--- config.mk ---
export PLATFORM = asap7
export DESIGN_NAME = fetch_queue
export DESIGN_NICKNAME = d
export VERILOG_FILES = /design/src/rtl/fetch_queue.sv
export SDC_FILE = /design/constraint.sdc
export NUM_CORES = 1
export LEC_CHECK = 0
export BUFFER_PORTS_ARGS = -buffer_cell BUFx2_ASAP7_75t_R
export CAP_MARGIN = 40
export CORE_ASPECT_RATIO = 2
export CORE_MARGIN = 1.5
export CORE_UTILIZATION = 59
export CORNER = BC
export CTS_BUF_LIST = BUFx16f_ASAP7_75t_R
export DETAILED_ROUTE_END_ITERATION = 8
export MAX_ROUTING_LAYER = M5
export PLACE_DENSITY_LB_ADDON = 0.12
export SYNTH_ARGS = -nofsm -noshare
export SYNTH_HDL_FRONTEND = slang
export SYNTH_SLANG_ARGS = --single-unit
--- constraint.sdc ---
# times in ps, capacitances in fF
create_clock -name clk -period 670 [get_ports clk]
set_clock_uncertainty 20 [all_clocks]
set_input_delay 100.5 -clock clk [delete_from_list [all_inputs] [get_ports clk]]
set_output_delay 100.5 -clock clk [all_outputs]
set_load 2 [all_outputs]
--- src/rtl/fetch_queue.sv ---
// Prefetch FIFO of {pc, instruction} pairs between a registered instruction memory and decode.
// Latency: request in cycle N, response enqueued at end of N+1, head visible in N+2; 1 instr/cycle steady state.
// Backpressure: stall holds the head; requests stop once queued plus in-flight entries reach DEPTH.
module fetch_queue #(
    parameter int              XLEN     = 32,
    parameter int              DEPTH    = 4,
    parameter logic [XLEN-1:0] RESET_PC = '0
) (
    input  logic                       clk,
    input  logic                       reset,
    input  logic                       stall,
    input  logic                       redirect,
    input  logic [XLEN-1:0]            redirect_pc,
    output logic                       imem_req,
    output logic [XLEN-1:0]            imem_addr,
    input  logic [XLEN-1:0]            imem_rdata,
    output logic                       inst_valid,
    output logic [XLEN-1:0]            inst,
    output logic [XLEN-1:0]            inst_pc,
    output logic [$clog2(DEPTH+1)-1:0] count,
    output logic                       full,
    output logic                       empty
);
    localparam int PTR_W = $clog2(DEPTH);
    localparam int CNT_W = $clog2(DEPTH+1);

    logic [XLEN-1:0]  inst_q [DEPTH];
    logic [XLEN-1:0]  pc_q   [DEPTH];
    logic [PTR_W-1:0] wr_ptr;
    logic [PTR_W-1:0] rd_ptr;
    logic [CNT_W-1:0] cnt;
    logic             inflight;
    logic [XLEN-1:0]  fetch_pc;
    logic [XLEN-1:0]  req_pc;
    logic [CNT_W:0]   occupancy;
    logic             enq;
    logic             deq;

    // Counting the in-flight request as occupied guarantees its response always has a slot.
    assign occupancy  = {1'b0, cnt} + {{CNT_W{1'b0}}, inflight};
    assign imem_req   = !reset && !redirect && (occupancy < (CNT_W+1)'(DEPTH));
    assign imem_addr  = fetch_pc;

    assign empty      = (cnt == '0);
    assign full       = (cnt == CNT_W'(DEPTH));
    assign count      = cnt;
    assign inst_valid = !empty;
    assign inst       = inst_q[rd_ptr];
    assign inst_pc    = pc_q[rd_ptr];

    // A response landing in a redirect cycle belongs to the abandoned path.
    assign enq = inflight && !reset && !redirect;
    assign deq = inst_valid && !stall && !redirect && !reset;

    always_ff @(posedge clk) begin
        if (reset) begin
            fetch_pc <= RESET_PC;
            req_pc   <= RESET_PC;
            wr_ptr   <= '0;
            rd_ptr   <= '0;
            cnt      <= '0;
            inflight <= 1'b0;
        end else begin
            inflight <= imem_req;
            if (imem_req) begin
                req_pc <= fetch_pc;
            end
            if (redirect) begin
                fetch_pc <= {redirect_pc[XLEN-1:2], 2'b00};
                wr_ptr   <= '0;
                rd_ptr   <= '0;
                cnt      <= '0;
            end else begin
                if (imem_req) begin
                    fetch_pc <= fetch_pc + XLEN'(4);
                end
                if (enq) begin
                    wr_ptr <= wr_ptr + PTR_W'(1);
                end
                if (deq) begin
                    rd_ptr <= rd_ptr + PTR_W'(1);
                end
                case ({enq, deq})
                    2'b10:   cnt <= cnt + CNT_W'(1);
                    2'b01:   cnt <= cnt - CNT_W'(1);
                    default: cnt <= cnt;
                endcase
            end
            assert (!(enq && full)) else $error("fetch_queue: enqueue into full queue");
        end
    end

    always_ff @(posedge clk) begin
        if (enq) begin
            inst_q[wr_ptr] <= imem_rdata;
            pc_q[wr_ptr]   <= req_pc;
        end
    end
endmodule

==> results.md, run 1 <==
- In this run the tool buffered the top-level ports with roughly 160 buffer cells.
- The number of filler cells placed in the layout is 1,913.
- The most used flip-flop cell after synthesis is DFFHQNx1.
- The wire length reported by the detailed router is ~4200 um.
- After routing, the total negative slack on setup checks comes to 0 ps.
- Along the worst path, the maximum fanout reaches 59.
- The type of the tightest min-delay check is flop to flop.
- The synthesized netlist devotes a little over a fifth of its cell area to simple gates.
- The sequential group share of total power is roughly half.
- In this run, the clock network consumes between 20% and 30% of the power.
- The routed design uses approximately 370 um of M4 wire.
- The maximum buffer depth of the clock tree is 3.
- The worst setup path is captured at a primary output.
- The count of non-filler cells in the finished layout is between 2,000 and 2,500.
- Once detail routing completed, the nets flagged for antenna violations numbered 0.
- The cell sitting at the root of the clock tree is a BUFx16f.
- After synthesis, the netlist uses 32 different library cells.
- The final critical-path share of the clock period is 70.0%.
- The number of hold violations in the final report is 0.
- The synthesized area per cell is about 0.12 um^2.
- The area share of fa/ha/maj cells after synthesis is 0%.
- Counting flops and latches in the post-synthesis netlist gives between 300 and 400.
- The final weighted congestion of routability-driven global placement is between 0.6 and 0.7.
- The dominant combinational cell family by area after synthesis is compound AO/OA/AOI/OAI gates.
- Timing analysis after detailed placement gives a worst setup slack of slightly above 200 ps.
- The category of the most critical setup path is flop to primary output.
- The count of instances resized after the clock tree is built is 0.
- The number of buffers and inverters on the critical path is 3.
- The number of rows in the core area is between 90 and 100.
- The fraction of the core area covered by cells at the end of the flow is around 65%.
- The transition time of the tightest slew-check pin is approximately 120 ps.
- The total die area is 493 um^2.
- The share of the synthesized area in the top cell type is roughly 43%.
- The final hold slack is about 18 ps.
- The detailed router placed about 14,000 vias in this run.
- The I/O pin total is 171.
- In this run, the number of DRC markers left after iteration 0 of detailed routing was between 300 and 400.
- The worst-path cell with the longest stage delay is DFFHQNx3.
- In this run the post-CTS setup repair buffer count came out at 0.
- The clock sink count is approximately 320.
- The initial utilization of the core area, before any placement, comes to about three fifths.
- Ranked by total cell area, the synthesized netlist is headed by DFFHQNx1, AO21x1, NAND2x1.
- In this run, CTS created clock tree buffers numbering 15.
- TritonCTS built the clock tree.
- Once detailed placement completed, the half-perimeter wirelength came to 2840 um.
- 0 antenna diodes ended up in the layout.
- The clock reaches the later pin of the worst-skew pair after between 50 and 60 ps.
- The x dimension of the die is between 15 and 20 um.
- Summed over all cells, the static leakage comes to about 150 nW.
- On the worst path, the slowest cell contributes a delay of ~88 ps.
- The detailed router put a total of between 1500 and 2000 um of wire on M2.
- Setup repair after global routing left no endpoint under its margin.
- The commonest cells after synthesis are DFFHQNx1, AO21x1, INVx1.
- Once placement finished, the instance area stood at around 230 um^2.
- The first-pass GRT wire length is ~6700 um.
- Using the TritonRoute via totals, the vias-per-cell ratio works out to 7.14.
- The area share of xor/xnor cells in the synthesized design is less than 1%.
- The count of yosys warnings during synthesis is 1.
- The cell count after placement is around 2,000.
- Among cell families on the critical path, the largest total delay comes from buffers and inverters.
- The flow ran to the end, and the final reports show no timing, DRC or antenna violations.
- The number of pins exceeding their max-slew limit in the final report is 0.
- Entering global routing, the biggest net connects a little under 90 pins.
- The total net switching power is between 0.4 and 0.5 mW.
- The compound-gate portion of the synthesized area is ~26%.
- Cells with a size suffix above 1 make up between 30% and 40% of the layout.
- The gate count of the mapped netlist is about 1,700.
- The internal power consumption is about 1.3 mW.
- In this run the number of H-tree levels came out at 1.
- Across the run, the number of max-cap violations was 0.
- The share of flip-flops with an asynchronous set or reset is 0%.
- The y dimension of the die is 29.9 um.
- Clock-pin slew was measured on the worst setup and hold paths at about 17 ps.
- The first TritonRoute pass finished after 4 iterations.
- For this run, the post-layout net count is 1,872.
- The routed design uses between 2000 and 2500 um of M3 wire.
- The post-detailed-route DRC marker count is 0.
- Summed over all layers, the global routing overflow is 0.
- The netlist area before placement is between 200 and 250 um^2.
- Of all cell types, the one taking the most synthesized area is DFFHQNx1.
- The via count of the first global-routing pass is about 14,000.
- Setup slack closes at slightly above 200 ps.
- After detailed routing, the average wire length per cell comes to 2.11 um.
- After routing the design area is between 200 and 250 um^2.
- Combinational logic is responsible for ~20% of the overall power.
- The worst slew slack as a fraction of its limit is between 60% and 70%.
- Based on the critical path, the design can be clocked at up to around 2100 MHz.
- The clock period minus worst slack is around 470 ps.
- Walking the worst path, the cells encountered are BUFx16f > BUFx6f > OA211x2 > AO21x1 > BUFx2.
- Global routing used 13.2% of the available tracks across all layers.
- At the worst endpoint, the arrival time is between 300 and 400 ps.
- The post-synthesis to final-layout area growth is 8.66%.
- The number of endpoints failing setup at the final stage is 0.
- The region available for standard cell placement spans ~360 um^2.
- The sequential share of the synthesized area is a little over two fifths.
- The detailed router used layers up to and including M5.
- The share of total power consumed by net switching is 26.0%.
- STA classifies the critical path startpoint as a flop.
- Hold repair after CTS inserted 0 buffers.
- The power density normalized to cell area is ~7400 nW/um^2.
- The critical path required time is 550 ps.
- The most instantiated library cell after synthesis is DFFHQNx1.
- Power comes to 1.71 mW.
- IR analysis of the VDD net gives a maximum drop of between 2 and 3 mV.
power groups by stage:
stage               Sequential, mW  Clock (mW)  Combinational [mW]
global placement             0.906           0               0.339
detailed placement           0.907           0               0.343
global route                 0.885       0.506               0.360
floorplan                    0.900           0               0.274
CTS                          0.884       0.488               0.345
finish                       0.882       0.485               0.342
kinds of logic (layout without fill, tap and decap cells):
logic type / count (synthesis) / count (layout)
other: 1 / 4
buffers and inverters: 333 / 412
xor gates and xnor gates: 6 / 6
and+or+nand+nor: 523 / 523
DFF: 318 / 318
AOI/OAI and AO/OA: 549 / 549
layer usage:
metal,GRT usage [%],vias to the layer above
M1,-,5827
M2,22.4,7768
M3,22.2,682
M4,2.67,66
M5,1.89,0
M6,-,0
M7,-,-
sequential cells by signal, summed over array words and instances (netlist names), named ones only:
signal and cells:
inflight 1, req_pc 30, count 3, imem_addr 30, wr_ptr 2, rd_ptr 2, pc_q 120, inst_q 128
area by class of cell:
cell class                 count  area [um^2]  area share, %
multi-input combinational   1078          102           44.1
sequential                   318         92.8           39.9
timing repair buffer         191         16.5           7.09
inverter                     196         8.60           3.70
tap                          198         5.77           2.48
clock buffer                  17         5.45           2.35
clock inverter                 8        0.744          0.320
tie                            4        0.175         0.0753
cell usage in the layout (no fill, tap or decap), drive strengths merged, types with 26 or more instances in the layout:
master / synthesis / final
OR3: 39 / 39
OA211: 89 / 89
OA21: 127 / 127
NAND2: 174 / 174
AOI21: 26 / 26
INV: 196 / 203
BUF: 137 / 208
AND2: 95 / 95
DFFHQN: 318 / 318
NOR2: 147 / 147
AO21: 271 / 271
path summary, 6_finish.rpt:
| check | startpoint | to | slack (ps) | cells past startpoint |
|---|---|---|---|---|
| min | pc_q[1][7]$_DFFE_PP_ | pc_q[1][7]$_DFFE_PP_ | 18 | 1 |
| min reg2reg | pc_q[1][7]$_DFFE_PP_ | pc_q[1][7]$_DFFE_PP_ | 18 | 1 |
| max | flop | inst_pc[10] | 201 | 5 |
| max reg2reg | inflight$_SDFF_PP0_ | imem_addr[29]$_SDFFE_PP0P_ | 355 | 8 |
Note: power is estimated with default switching activity, not from simulation.
==> run 2, diff against run 1 <==
--- a/config.mk
+++ b/config.mk
@@ -9,7 +9,7 @@
 export CAP_MARGIN = 40
 export CORE_ASPECT_RATIO = 2
 export CORE_MARGIN = 1.5
-export CORE_UTILIZATION = 59
+export CORE_UTILIZATION = 54
 export CORNER = BC
 export CTS_BUF_LIST = BUFx16f_ASAP7_75t_R
 export DETAILED_ROUTE_END_ITERATION = 8
==> constraint.sdc (replaced) <==
# times in ps, capacitances in fF
create_clock -name clk -period 420 [get_ports clk]
set_clock_uncertainty 20 [all_clocks]
set_input_delay 63 -clock clk [delete_from_list [all_inputs] [get_ports clk]]
set_output_delay 63 -clock clk [all_outputs]
set_load 2 [all_outputs]
==> run 2 against run 1 <==
Effect of this change: power grew 60%; highest routed layer unchanged; register-to-register slack worse by 230 ps; critical path depth down 1; cell area increased by 0.72%; global-route usage is 0.75 points lower; die area rose by 7.9%; non-clock buffer count up 39; critical endpoint is now inst[2]; count of clock-buffer cells in the layout is the same; utilization fell by 4.7 points.
==> results.md, run 2 (synthesized netlist as in run 1, its figures left out) <==
- In the layout the commonest cells are DFFHQNx1, AO21x1, INVx1.
- The post-detailed-route DRC marker count is 0.
- After detailed routing, no signal wire sits above M5.
- The number of hold violations in the final report is 0.
- The internal reg-to-reg setup slack is ~120 ps.
- Setup repair after global routing left no endpoint under its margin.
- The register ranked first by flip-flop count is inst_q.
- The final weighted congestion of routability-driven global placement is 0.614.
- In the final layout, the registers with the most flip-flops are inst_q: 128 flops, pc_q: 120 flops.
- The total congestion overflow after global routing is 0.
- In this run the vertical extent of the chip is 31.1 um.
- The register with the most flip-flops in the layout has ~130 of them.
- In the routed layout, each cell is associated on average with a via count of about 7.0.
- The worst setup path is captured at a primary output.
- The most common cell after layout, fill and taps aside is DFFHQNx1.
- The post-CTS setup-driven buffer insertion count is 0.
- From synthesis to final layout, the design area changed by 9.43%.
- CTS built an H-tree with a depth of 1.
- The filler cells instantiated in the layout total roughly 2,200.
- Broken down by cell family, the worst path's largest delay share belongs to flip-flops.
- The worst setup path is launched from a flop.
- The signal on the critical path passes through BUFx6f > OA211x2 > AO21x1 > BUFx2.
- The number of buffers and inverters on the critical path is 2.
- For this run, the post-layout net count is roughly 1,900.
- Setup violations remaining at the end of the flow were counted as 0.
- Once the clock tree was built, the resizer swapped 0 gates to a different size.
- At the worst endpoint, the arrival time is 272 ps.
- In the finished design, the share of the clock period the worst path needs comes to 84.5%.
- Clock-pin slew was measured on the worst setup and hold paths at approximately 18 ps.
- The first global-routing pass estimated between 6000 and 7000 um of wire.
- The max-capacitance violation count is 0.
- The x dimension of the die is between 15 and 20 um.
- The number of pins exceeding their max-slew limit in the final report is 0.
- The routed design has between 4000 and 5000 um of wire.
- The run finished with clean final reports.
- The number of buffers added on ports is between 150 and 200.
- Cells with a size suffix above 1 make up 32.3% of the layout.
- Detailed routing placed a total of 344 um of wire on M4.
- Entering global routing, the biggest net connects 50 pins.
- The detailed-route wire length per cell is between 2 and 2.5 um.
- For this block, wires on M2 add up to between 1500 and 2000 um.
- Once the floorplan was initialized, standard cells occupied a little over half of the core.
- The number of hold buffers added after CTS was 26.
- The clock period could shrink to 355 ps.
- The insertion delay of the later-clocked pin in the worst-skew pair is approximately 57 ps.
- The core region is 390 um^2.
- The number of rows in the core area is 103.
- In the global route stage, overall resource usage came out at between 10% and 20%.
- The I/O pin total is between 150 and 200.
- The routed length on M3 is 2220 um.
- Adding up every negative setup slack in the final design gives 0 ps.
- Along the worst path, the maximum fanout reaches 48.
- The worst slew slack as a fraction of its limit is 53.6%.
- The via count of the first global-routing pass is between 10,000 and 15,000.
- The worst-path cell with the longest stage delay is DFFHQNx3.
- The critical path is of the flop to primary output type.
- The critical path required time is around 340 ps.
- The first routing iteration left 317 violations.
- The tree is rooted in a BUFx16f.
- The type of the tightest min-delay check is input port to flop.
- For this run, the top clock speed supported by timing is ~2800 MHz.
- VDD sags by at most about 4.5 mV.
- No sink is reached through more buffers than the 3 on the longest clock path.
- The detail route stage leaves a number of antenna-violating nets equal to 0.
- The HPWL after detailed placement is between 2000 and 3000 um.
- The first detailed-routing pass took 4 iterations.
- The TritonCTS buffer count is 16.
- Hold timing on the final database bottoms out at a slack of 2.82 ps.
- The power density normalized to cell area is approximately 12,000 nW/um^2.
- The transition time of the tightest slew-check pin is 149 ps.
- The analysis attributes to cell leakage a power of approximately 150 nW.
- The TritonCTS clock tree is built.
- The overall via count from detail_route is about 14,000.
- The floorplan step defined a die boundary enclosing 532 um^2.
- The repair_antennas step left the layout with diodes totalling 0.
- The largest stage delay on the critical path is approximately 74 ps.
- The clock sink count is ~320.
run 2: metrics by stage:
stage / setup WS (ps) / instances / utilization, % / area [um^2] / total power, mW
finish: 65.1 / 2060 / 59.9 / 234 / 2.74
global route: 58.1 / 2060 / 59.9 / 234 / 2.81
CTS: 64.4 / 2059 / 59.9 / 234 / 2.76
detailed placement: 98.2 / 2005 / 57.8 / 226 / 1.99
global placement: 100 / 2005 / 57.8 / 226 / 1.99
floorplan: 136 / 1733 / - / 214 / 1.87
run 2: report_power, final:
group / internal [mW] / switching (mW)
combinational: 0.321 / 0.230
clock: 0.382 / 0.400
sequential: 1.32 / 0.0870
run 2: worst paths after layout:
path / startpoint / cells past startpoint / endpoint
worst min register to register: pc_q[1][7]$_DFFE_PP_ / 1 / pc_q[1][7]$_DFFE_PP_
worst max register to register: inflight$_SDFF_PP0_ / 7 / imem_addr[13]$_SDFFE_PP0P_
worst min-delay path: imem_rdata[14] / 2 / inst_q[1][14]$_DFFE_PP_
worst max-delay path: flop / 4 / inst[2]
run 2: final cells by class:
type | instances | area (um^2) | area share (%)
tap | 206 | 6.01 | 2.57
clock buffer | 17 | 5.45 | 2.33
multi-input combinational | 1078 | 102 | 43.8
inverter | 196 | 8.60 | 3.68
sequential | 318 | 92.8 | 39.6
clock inverter | 11 | 0.889 | 0.380
tie | 4 | 0.175 | 0.0747
timing repair buffer | 230 | 17.7 | 7.58
run 2: layer usage:
metal	track usage, %	vias up
M1	-	5909
M2	21.3	7774
M3	21.2	645
M4	2.04	77
M5	1.74	0
M6	-	0
M7	-	-
